===== src/rtl/outer_out_serializer.sv =====
// outer_out_serializer: buffers 64-bit words in a FIFO and streams them out as OUT_W-bit chunks.
// Define OUTER_OUT_SER_MSB_FIRST_EN to send the most significant chunk first (default: LSB first).
module outer_out_serializer #(
    parameter int OUT_W = 16,
    parameter int DEPTH = 2
) (
    input  logic             clk,
    input  logic             rst,
    input  logic [63:0]      in,
    input  logic             in_isReady,
    output logic             in_canReceive,
    output logic [OUT_W-1:0] out,
    output logic             out_isReady,
    input  logic             out_canReceive,
    output logic             out_isFirst,
    output logic             busy
);
    localparam int N  = 64 / OUT_W;
    localparam int KW = N > 1 ? $clog2(N) : 1;
    localparam int AW = $clog2(DEPTH);

    logic [63:0]   mem [DEPTH];
    logic [AW-1:0] rd, wr;
    logic [AW:0]   count;
    logic [63:0]   sr, shifted;
    logic [KW-1:0] k;
    logic [6:0]    sh;
    logic          v, live, push, xfer, last, need, pop, bypass, wen;

    // live keeps in_canReceive low until the first edge after reset release
    assign in_canReceive = live & (count != (AW+1)'(DEPTH));
    assign push          = in_isReady & in_canReceive;
    assign xfer          = v & out_canReceive;
    assign last          = k == KW'(N - 1);
    assign need          = ~v | (xfer & last);
    assign pop           = need & (count != '0);
    assign bypass        = need & (count == '0) & push;
    assign wen           = push & ~bypass;

`ifdef OUTER_OUT_SER_MSB_FIRST_EN
    assign sh = 7'(64 - OUT_W) - 7'(OUT_W) * 7'(k);
`else
    assign sh = 7'(OUT_W) * 7'(k);
`endif
    assign shifted     = sr >> sh;
    assign out         = shifted[OUT_W-1:0];
    assign out_isReady = v;
    assign out_isFirst = v & (k == '0);
    assign busy        = v | (count != '0);

    always_ff @(posedge clk)
        if (wen) mem[wr] <= in;

    always_ff @(posedge clk or negedge rst) begin
        if (!rst) begin
            live  <= 1'b0;
            rd    <= '0;
            wr    <= '0;
            count <= '0;
            sr    <= '0;
            v     <= 1'b0;
            k     <= '0;
        end else begin
            live  <= 1'b1;
            count <= count + (AW+1)'(wen) - (AW+1)'(pop);
            if (wen) wr <= wr + 1'b1;
            if (pop) rd <= rd + 1'b1;
            if (xfer) k <= last ? '0 : k + 1'b1;
            if (need) begin
                v <= pop | bypass;
                if (pop) sr <= mem[rd];
                else if (bypass) sr <= in;
            end
        end
    end
endmodule

===== config.mk =====
export PLATFORM = ihp-sg13g2
export DESIGN_NAME = outer_out_serializer
export DESIGN_NICKNAME = d
export VERILOG_FILES = /design/src/rtl/outer_out_serializer.sv
export SDC_FILE = /design/constraint.sdc
export NUM_CORES = 1
export LEC_CHECK = 0
export BUFFER_PORTS_ARGS = -buffer_cell sg13g2_buf_2
export CAP_MARGIN = 15
export CORE_MARGIN = 22
export CORE_UTILIZATION = 59
export CTS_CLUSTER_DIAMETER = 120
export DETAILED_ROUTE_END_ITERATION = 10
export GPL_TIMING_DRIVEN = 1
export HOLD_SLACK_MARGIN = 0.15
export PLACE_DENSITY = 0.87
export RECOVER_POWER = 50
export SLEW_MARGIN = 25
export SYNTH_ARGS = -nofsm -noshare
export SYNTH_HDL_FRONTEND = slang
export SYNTH_SLANG_ARGS = --single-unit

===== constraint.sdc =====
create_clock -name clk -period 2.8 [get_ports clk]
set_input_delay 0.56 -clock clk [delete_from_list [all_inputs] [get_ports clk]]
set_output_delay 0.56 -clock clk [all_outputs]
set_load 0.01 [all_outputs]

==> summary.md, run 1 <==
| Metric | Value |
|---|---|
| Outcome | finished, violations left |
| Failing checks | max-fanout violations |
| CTS tree | done |
| CP Max Fanout | 8 |
| HP Class | register to register |
| XOR/XNOR share of the synthesized area | less than 1% |
| CP max stage delay | between 300 and 400 ps |
| Initial antenna violation count | 0 |
| Crit path buf inv count | 2 |
| Via count | 6384 |
| Wire per inst | between 30 and 40 µm |
| Comb pwr share | 27.5% |
| Sw Ratio | 24.4% |
| Die height | 215 µm |
| Sequential share of the synthesized area | 56.8% |
| Port Buffers | 87 |
| Commonest non-fill, non-tap cell in the layout | dfrbpq_1 |
| Initial Utilization | 59.5% |
| First-pass GRT wire length | just under 50 mm |
| Maximum number of pins on one net before global-route repair | 17 |
| Hold-fix buffers, CTS | 0 |
| Final wirelength | 31.8 mm |
| Final max-slew violation count | 0 |
| Max cap viols | 0 |
| VDD IR max | 6.48 mV |
| Slowest CP cell | buf_1 |
| Mapped Area | 0.0172 mm² |
| RSZ-0062 raised after global routing | false |
| DR top layer | Metal5 |
| Worst skew pair latency | 370 ps |
| Global-route usage over all layers | approximately a tenth |
| Crit-path cells | buf_1, mux4_1, buf_2 |
| Wire length on Metal4 | 1.44 mm |
| Num CTS Buffers | 49 |
| Clock Sinks | 200 |
| Flop pwr share | 51.5% |
| DRT Pass-1 Iters | 4 |
| Row count | 45 |
| Crit path max-delay family | buffers and inverters |
| CTS max path bufs | 3 |
| Kind of end point of the critical path | output pin |
| Wire length on Metal2 | between 15 and 20 mm |
| P_leak | 725 nW |
| Final setup vio count | 0 |
| Tap cells | 0 |
| Pre-CTS WS | 907 ps |
| Final Cycle Share | around 73% |
| Clock power frac | 20.9% |
| Setup ws final | between 700 and 800 ps |
| Max-fanout violation count | 1 |
| Complex-gate fraction of the synthesized area | 10.9% |
| Largest family of logic cells by synthesized area | multiplexers |
| Metal3 WL | 13.5 mm |
| Register area | 0.00980 mm² |
| Yosys reg bits | 200 |
| Minimum clock period | 2050 ps |
| Req. time, crit path | 2240 ps |
| Diodes inserted | 0 |
| Global placer's final weighted congestion | ~0.50 |
| Fill cells | 1177 |
| Layout cell share with drive strength beyond 1 | a little over an eighth |
| Synth Instances | 699 |
| Die width | 215 µm |
| Commonest cells after routing, fill and taps aside | dfrbpq_1, mux2_1, tiehi |
| YS warnings | 1 |
| Root Driver | buf_8 |
| Post-CTS Setup Bufs | 0 |
| Final Hold Fails | 0 |
| Final setup TNS | 0 ps |
| Crit path kind | register to output pin |
| Max_slew headroom | 84.1% |
| Top Ports | 88 |
| Post-route ant nets | 0 |
| Reg clk slew, reported paths | 30 ps |
| Tightest Pin Transition | 398 ps |
| P per Cell Area | between 600 and 700 mW/mm² |
| Simple-gate share of the synthesized area | 1.19% |
| Final #Nets | 1065 |
| Design Power | 12.2 mW |
| Multiplexer area fraction after synthesis | a little under a quarter |
| Avg Cell Area, Syn | ~25 µm² |
| Area Overhead vs Synth | 16.4% |
| Number of global-route vias before repair | 6832 |
| Switching pwr | slightly below 3 mW |
| DRC | 0 |
| H-tree depth | 5 |
| 1st-iter DRT viols | approximately 360 |
| Die ar. | around 0.046 mm² |
| Worst Path Arrival | 1490 ps |
| Post-CTS sizing | 0 |
| Vias/cell | around 6.4 |
| Area of the multi-input gates | 0.00630 mm² |
| Core Box Area | 0.0290 mm² |
| Startpoint type of the worst setup path | register |
| HPWL after DPL | 23.7 mm |
| Internal power | 9.24 mW |
| Clk_skew | 8.71 ps |
| Gr ovfl total | 0 |
| Achievable Freq | 0.488 GHz |
| Synth unique cells | 25 |
==> final timing paths <==
kind / endpoint / startpoint / slack (ps) / depth (start not counted)
worst min register to register: wr$_DFFE_PN0P_ / wr$_DFFE_PN0P_ / 290 / 1
worst max-delay path: out[3] / k[1]$_DFFE_PN0P_ / 750 / 3
min in group asynchronous: out_isReady$_DFFE_PN0P_ / rst / 470 / 1
max in group asynchronous: sr[49]$_DFFE_PN0P_ / rst / 1600 / 4
worst min-delay path: wr$_DFFE_PN0P_ / wr$_DFFE_PN0P_ / 290 / 1
worst max register to register: mem[1][11]$_DFFE_PP_ / count[0]$_DFF_PN0_ / 970 / 7
==> cells by family (layout without fill, tap and decap cells) <==
group                  count (synthesis)  after routing
other                                  1            129
buffers and inverters                 65            241
XOR/XNOR                               5              5
AND/OR/NAND/NOR                       23             23
multiplexers                         210            210
flip-flops                           200            200
AO/OA/AOI/OAI                        195            195
==> per-stage QoR <==
step / utilization, % / instance area, µm² / std cells / hold WS (ps)
finish: 69.2 / 20100 / 1003 / 286
global route: 69.2 / 20100 / 1003 / 307
detailed placement: 63.9 / 18500 / 946 / 282
floorplan: - / 18200 / 827 / 267
global placement: 63.9 / 18500 / 946 / 281
CTS: 69.3 / 20100 / 1003 / 290
==> layout make-up <==
cell class | instances | area share, %
sequential | 200 | 48.8
multi-input combinational | 433 | 31.4
clock buffer | 49 | 7.50
timing repair buffer | 183 | 7.37
tie | 129 | 4.67
clock inverter | 8 | 0.217
inverter | 1 | 0.0271
==> flip-flops by register name (all words and copies together), names as in the netlist <==
signal / count
mem: 128
live: 1
k: 2
count: 2
wr: 1
sr: 64
out_isReady: 1
rd: 1
==> power groups by stage <==
| stage | Sequential [mW] | Clock [mW] | Combinational [mW] |
|---|---|---|---|
| after floorplan | 6.07 | 0 | 2.73 |
| after global placement | 6.28 | 0 | 3.21 |
| after global routing | 6.40 | 2.69 | 3.67 |
| after CTS | 6.30 | 2.57 | 3.36 |
| final | 6.30 | 2.56 | 3.36 |
| after detailed placement | 6.32 | 0 | 3.30 |
==> layer usage <==
layer   track usage, %  vias up
Metal5               0        -
Metal4           0.304        4
Metal3            14.2      167
Metal2            24.5     2955
Metal1               -     3258
==> cell usage after synthesis, drive strengths merged <==
cell / n / area [µm²]
dfrbpq: 200 / 9800
mux2: 194 / 3520
o21ai: 128 / 1160
a22oi: 64 / 694
buf: 64 / 1130
mux4: 16 / 610
nand2: 7 / 50.8
and2: 5 / 47.2
xnor2: 5 / 72.6
a21oi: 2 / 18.1
nand3: 2 / 18.1
nand3b: 2 / 25.4
nor2: 2 / 14.5
or2: 2 / 18.1
a21o: 1 / 12.7
and3: 1 / 12.7
inv: 1 / 5.44
nand2b: 1 / 9.07
nor3: 1 / 9.07
tiehi: 1 / 7.26
(Power assumes the default switching activity.)
==> run 2, diff against run 1 <==
CORE_UTILIZATION = 53   (was 59)
PLACE_DENSITY = 0.83   (was 0.87)
clock period = 1.6 ns   (was 2.8 ns; I/O delays follow)
==> run 2 against run 1 <==
Net effect: the run still ends with max-fanout violations unresolved; non-clock buffer count rose by 84; sequential share of layout area down 3.2 points; combinational power grew 87%; hold slack worse by 110 ps; setup slack got worse by 680 ps; global-route usage is 0.70 points lower; sequential power grew 75%; final cell count grew 8.4%; highest routed layer is now Metal4; via count rose by 5.3%; clock-buffer cell count stayed put; routed wire length up 4.4%.
==> summary.md, run 2 (same netlist as run 1, synthesis figures left out) <==
| Metric | Value |
|---|---|
| CTS tree | done |
| Max_slew headroom | 89.8% (+5.7 points) |
| CTS max path bufs | 3 (unchanged) |
| Num CTS Buffers | 49 (unchanged) |
| HP Class | input pin to register |
| Most flops, register | mem |
| Tightest Pin Transition | 256 ps (-142 ps) |
| Critical Path Start | k[1]$_DFFE_PN0P_ |
| DRC | 0 (unchanged) |
| Final setup vio count | 0 (unchanged) |
| DRT Pass-1 Iters | 4 (unchanged) |
| Pre-CTS WS | 133 ps (-774 ps) |
| RR Startpoint | count[0]$_DFF_PN0_ |
| First-pass GRT wire length | 50.8 mm (+3.4%) |
| Core Box Area | 0.0320 mm² (+10%) |
| Crit path max-delay family | buffers and inverters |
| Setup ws final | 73.2 ps (-679 ps) |
| Global placer's final weighted congestion | 0.507 (+1.1%) |
| Number of global-route vias before repair | 7164 (+4.9%) |
| Failing checks | max-fanout violations |
| Max cap viols | 0 (unchanged) |
| VDD IR max | 18.0 mV (+180%) |
| Max FFs per register | 128 (unchanged) |
| Post-route ant nets | 0 (unchanged) |
| Fill cells | 1369 (+16%) |
| Commonest non-fill, non-tap cell in the layout | dfrbpq_1 |
| Initial antenna violation count | 0 (unchanged) |
| Clk_skew | 27.2 ps (+18.5 ps) |
| Post-CTS Setup Bufs | 0 (unchanged) |
| Tap cells | 0 (unchanged) |
| Vias/cell | 6.18 (-2.8%) |
| CP Max Fanout | 8 (unchanged) |
| Worst skew pair latency | 390 ps (+20 ps) |
| Row count | 47 (+4.4%) |
| Minimum clock period | 1530 ps |
| Outcome | finished, violations left |
| RSZ-0062 raised after global routing | true |
| H-tree depth | 5 (unchanged) |
| Via count | 6722 (+5.3%) |
| Clock Sinks | 200 (unchanged) |
| Largest regs | mem x128, sr x64 |
| Max-fanout violation count | 1 (unchanged) |
| P per Cell Area | 1010 mW/mm² (+66%) |
| Reg clk slew, reported paths | 30 ps (about the same) |
| Die width | 224 µm (+4.4%) |
| Hold Slack | 175 ps (-111 ps) |
| Final setup TNS | 0 ps (unchanged) |
| Req. time, crit path | 1280 ps (-960 ps) |
| Top Ports | 88 (unchanged) |
| Achievable Freq | 0.655 GHz |
| Crit path kind | register to output pin |
| Commonest cells after routing, fill and taps aside | dfrbpq_1, mux2_1, tiehi |
| Final #Nets | 1149 (+7.9%) |
| Worst Path Arrival | 1210 ps (-280 ps) |
| Die height | 224 µm (+4.4%) |
| Crit path buf inv count | 2 (unchanged) |
| Wire per inst | 30.6 µm (-3.7%) |
| Kind of end point of the critical path | output pin |
| Initial Utilization | 53.9% (-5.6 points) |
| Gr ovfl total | 0 (unchanged) |
| Layout cell share with drive strength beyond 1 | 15.0% (+1.7 points) |
| Root Driver | buf_8 |
| Area Overhead vs Synth | 24.5% |
| Hold_sp | in[18] |
| Crit-path cells | buf_4, mux4_1, buf_2 |
| Die ar. | 0.0503 mm² (+9.0%) |
| Final wirelength | 33.2 mm (+4.4%) |
| Port Buffers | 87 (unchanged) |
| Startpoint type of the worst setup path | register |
| Final Hold Fails | 0 (unchanged) |
| Final Cycle Share | a little over nine tenths |
| 1st-iter DRT viols | 397 (+12%) |
| CP max stage delay | 290 ps (-90 ps) |
| Maximum number of pins on one net before global-route repair | 17 (unchanged) |
| Diodes inserted | 0 (unchanged) |
| Slowest CP cell | mux4_1 |
| Global-route usage over all layers | 8.75% (-0.70 points) |
| Final max-slew violation count | 0 (unchanged) |
| P_leak | 847 nW (+17%) |
| HPWL after DPL | 24.8 mm (+4.5%) |
-- run 2: changes by cell type in the layout (fill, tap and decap cells not counted) --
cell | before | now
buf_2 | 83 | 95
buf_1 | 100 | 93
dlygate4sd3_1 | 0 | 61
buf_8 | 33 | 43
buf_4 | 0 | 8
-- run 2: timing repair --
action | CTS | global route
hold endpoints to repair | 104 | 9
pin swaps | 0 | 0
setup endpoints to repair | 9 | 12
resized for setup | 5 | 3
hold buffers | 56 | 5
-- run 2: worst paths after layout --
check | end | cells after the start | slack [ps]
worst max-delay path | out[14] | 3 | 70
worst min-delay path | mem[1][18]$_DFFE_PP_ | 2 | 180
worst max register to register | sr[4]$_DFFE_PN0P_ | 7 | 100
worst min register to register | sr[0]$_DFFE_PN0P_ | 2 | 300
max in group asynchronous | sr[8]$_DFFE_PN0P_ | 4 | 360
min in group asynchronous | sr[63]$_DFFE_PN0P_ | 2 | 660
-- run 2: routing by layer --
layer	track usage (%)	routed length, µm
Metal5	0	0
Metal4	0.296	1310
Metal2	22.5	17700
Metal3	13.2	14200
-- run 2: final cells by class --
| type | instances | area (µm²) | area share, % |
|---|---|---|---|
| clock inverter | 8 | 43.5 | 0.203 |
| sequential | 200 | 9800 | 45.6 |
| tie | 129 | 936 | 4.36 |
| multi-input combinational | 433 | 6300 | 29.3 |
| timing repair buffer | 267 | 2880 | 13.4 |
| clock buffer | 49 | 1500 | 7.01 |
| inverter | 1 | 5.44 | 0.0254 |
-- run 2: worst reg2reg max path: cells and delay by family (launching register included) --
| kind | cells | stage delay, ps |
|---|---|---|
| compound gates | 2 | 190 |
| buf+inv | 3 | 620 |
| flops | 1 | 220 |
| simple gates | 2 | 310 |
-- run 2: through the flow --
step           cells  total power [mW]  area (µm²)  utilization (%)
2_1_floorplan    827              15.4       18200                -
3_3_place_gp     969              16.9       19000             59.3
3_5_place_dp     969              17.1       19000             59.3
4_1_cts         1082              21.8       21400             67.1
5_1_grt         1087              22.7       21500             67.1
6_report        1087              21.8       21500             67.1
-- run 2: report_power, final --
group	total, mW	internal (mW)	switching (mW)
registers	11.0	10.1	0.930
logic	6.27	3.41	2.86
clock network	4.51	2.99	1.53
total	21.8	16.4	5.32
==> run 3, diff against run 2 <==
clock period = 1.25 ns   (was 1.6 ns; I/O delays follow)
==> run 3 against run 2 <==
Net effect: the run ends with max-fanout violations, negative setup slack unresolved; first-iteration DRC count is 43% higher; sequential power increased by 28%; total power is 34% higher; utilization grew 3.3 points; final area rose by 5.0%; via count rose by 7.7%; critical path type unchanged; highest routed layer is now Metal5.
==> summary.md, run 3 (same netlist as run 1, synthesis figures left out) <==
| Metric | Value |
|---|---|
| HPWL after DPL | 24.9 mm (+0.51%) |
| Most flops, register | mem |
| Tightest Pin Transition | 255 ps (-0.672 ps) |
| Clock power frac | 20.0% (-0.7 points) |
| Non-Filler Instances | 1122 (+3.2%) |
| HP Class | register to register |
| Worst skew pair latency | 380 ps (about the same) |
| Internal power | 21.8 mW (+33%) |
| Final instance area | 0.0225 mm² (+5.0%) |
| Global placer's final weighted congestion | 0.511 (+0.87%) |
| Max-fanout violation count | 1 (unchanged) |
| 1st-iter DRT viols | 566 (+43%) |
| Max cap viols | 0 (unchanged) |
| Commonest cells after routing, fill and taps aside | dfrbpq_1, mux2_1, tiehi |
| Post-route ant nets | 0 (unchanged) |
| CTS max path bufs | 3 (unchanged) |
| Setup ws final | -121 ps (-194 ps) |
| Wire per inst | 33.2 µm (+8.5%) |
| Tap cells | 0 (unchanged) |
| Commonest non-fill, non-tap cell in the layout | dfrbpq_1 |
| Gr ovfl total | 0 (unchanged) |
| DP Area | 0.0194 mm² (+2.0%) |
| Num CTS Buffers | 49 (unchanged) |
| Flop pwr share | 48.5% (-2.0 points) |
| Max FFs per register | 128 (unchanged) |
| Minimum clock period | 1370 ps |
| Die height | 224 µm (unchanged) |
| RSZ-0062 raised after global routing | true |
| Failing checks | max-fanout violations, negative setup slack |
| Maximum number of pins on one net before global-route repair | 17 (unchanged) |
| P_leak | 827 nW (-2.4%) |
| Final wirelength | 37.2 mm (+12%) |
| Vias/cell | 6.45 (+4.3%) |
| Root Driver | buf_8 |
| Cell count after placement | 982 (+1.3%) |
| Worst Path Arrival | 1120 ps (-90 ps) |
| Die ar. | 0.0503 mm² (unchanged) |
| Die width | 224 µm (unchanged) |
| CP Max Fanout | 3 (-5) |
| Kind of end point of the critical path | output pin |
| Global-route usage over all layers | 9.39% (+0.64 points) |
| Reg clk slew, reported paths | 30 ps (about the same) |
| CTS tree | done |
| Final setup vio count | 109 (+109) |
| Final max-slew violation count | 0 (unchanged) |
| Top Ports | 88 (unchanged) |
| DRT Pass-1 Iters | 5 (+1) |
| Crit path kind | register to output pin |
| Layout cell share with drive strength beyond 1 | 19.7% (+4.7 points) |
| Clk_skew | 10.7 ps (-16.5 ps) |
| DRC | 0 (unchanged) |
| Final Cycle Share | 110% |
| Initial Utilization | 53.9% (unchanged) |
| Sw Ratio | 25.1% (+0.67 points) |
| Row count | 47 (unchanged) |
| H-tree depth | 5 (unchanged) |
| Req. time, crit path | 1000 ps (-280 ps) |
| Comb pwr share | 31.5% (+2.7 points) |
| Largest regs | mem x128, sr x64 |
| Reg2Reg Depth | 7 (unchanged) |
| Max_slew headroom | 89.8% (about the same) |
| VDD IR max | 11.0 mV (-39%) |
| Core Box Area | 0.0320 mm² (unchanged) |
| Final #Nets | 1184 (+3.0%) |
| Initial antenna violation count | 0 (unchanged) |
| Finished Core Util | 70.5% (+3.3 points) |
| Via count | 7240 (+7.7%) |
| First-pass GRT wire length | 54.3 mm (+7.0%) |
| Switching pwr | 7.31 mW (+37%) |
| Startpoint type of the worst setup path | register |
| Clock Sinks | 200 (unchanged) |
| Final Hold Fails | 0 (unchanged) |
| P per Cell Area | 1290 mW/mm² (+27%) |
| Diodes inserted | 0 (unchanged) |
| Port Buffers | 87 (unchanged) |
| Number of global-route vias before repair | 7442 (+3.9%) |
| Outcome | finished, violations left |
| Hold depth | 2 (unchanged) |
| Achievable Freq | 0.729 GHz |
| Area Overhead vs Synth | 30.7% |
-- run 3: area by class of cell --
cell class / count / area (µm²)
tie: 129 / 936
inverter: 1 / 5.44
clock inverter: 8 / 43.5
sequential: 200 / 9800
clock buffer: 49 / 1500
multi-input combinational: 433 / 6310
timing repair buffer: 302 / 3930
fill: 1222 / 9450
-- run 3: power groups by stage --
stage          registers (mW)  logic (mW)  clock network (mW)
6_report                 14.1        9.17                5.83
5_1_grt                  14.4        9.81                6.10
2_1_floorplan            13.6        6.11                   0
4_1_cts                  14.0        8.54                5.76
3_3_place_gp             14.0        7.99                   0
3_5_place_dp             14.1        8.18                   0
-- run 3: stage by stage --
| step | TNS [ps] | power (mW) | hold slack [ps] | setup WS (ps) |
|---|---|---|---|---|
| floorplan | 0 | 19.7 | 267 | 65.0 |
| global placement | 0 | 22.0 | 278 | 20.2 |
| detailed placement | -745 | 22.3 | 284 | -124 |
| CTS | -2100 | 28.3 | 232 | -144 |
| global route | -12660 | 30.3 | 314 | -190 |
| finish | -4020 | 29.1 | 300 | -121 |
-- run 3: worst paths after layout --
path	slack (ps)	end	from
worst min register to register	300	sr[44]$_DFFE_PN0P_	sr[44]$_DFFE_PN0P_
worst min-delay path	300	sr[44]$_DFFE_PN0P_	sr[44]$_DFFE_PN0P_
worst max-delay path	-120	out[4]	k[1]$_DFFE_PN0P_
worst max register to register	-70	mem[0][60]$_DFFE_PP_	k[1]$_DFFE_PN0P_
min in group asynchronous	630	sr[1]$_DFFE_PN0P_	rst
max in group asynchronous	70	sr[8]$_DFFE_PN0P_	rst
-- run 3: layer usage --
| metal | routed length (µm) | global-route usage, % | vias to the layer above |
|---|---|---|---|
| Metal3 | 15100 | 14.1 | 331 |
| Metal4 | 2300 | 0.609 | 8 |
| Metal5 | 68 | 0 | - |
| Metal1 | - | - | 3506 |
| Metal2 | 19700 | 24.0 | 3395 |
-- run 3: critical path: stages, from the launching register on --
cell and delay, ps:
dfrbpq_2 200, buf_8 90, buf_8 80, mux4_1 270, buf_2 110
-- run 3: what timing repair did --
| item | in CTS | in global routing |
|---|---|---|
| pin swaps | 0 | 12 |
| endpoints found under the setup margin | 22 | 118 |
| gates cloned | 0 | 0 |
| setup buffers | 0 | 17 |
| endpoints found under the hold margin | 165 | 0 |
| hold buffers | 66 | 0 |
| resized for setup | 15 | 52 |
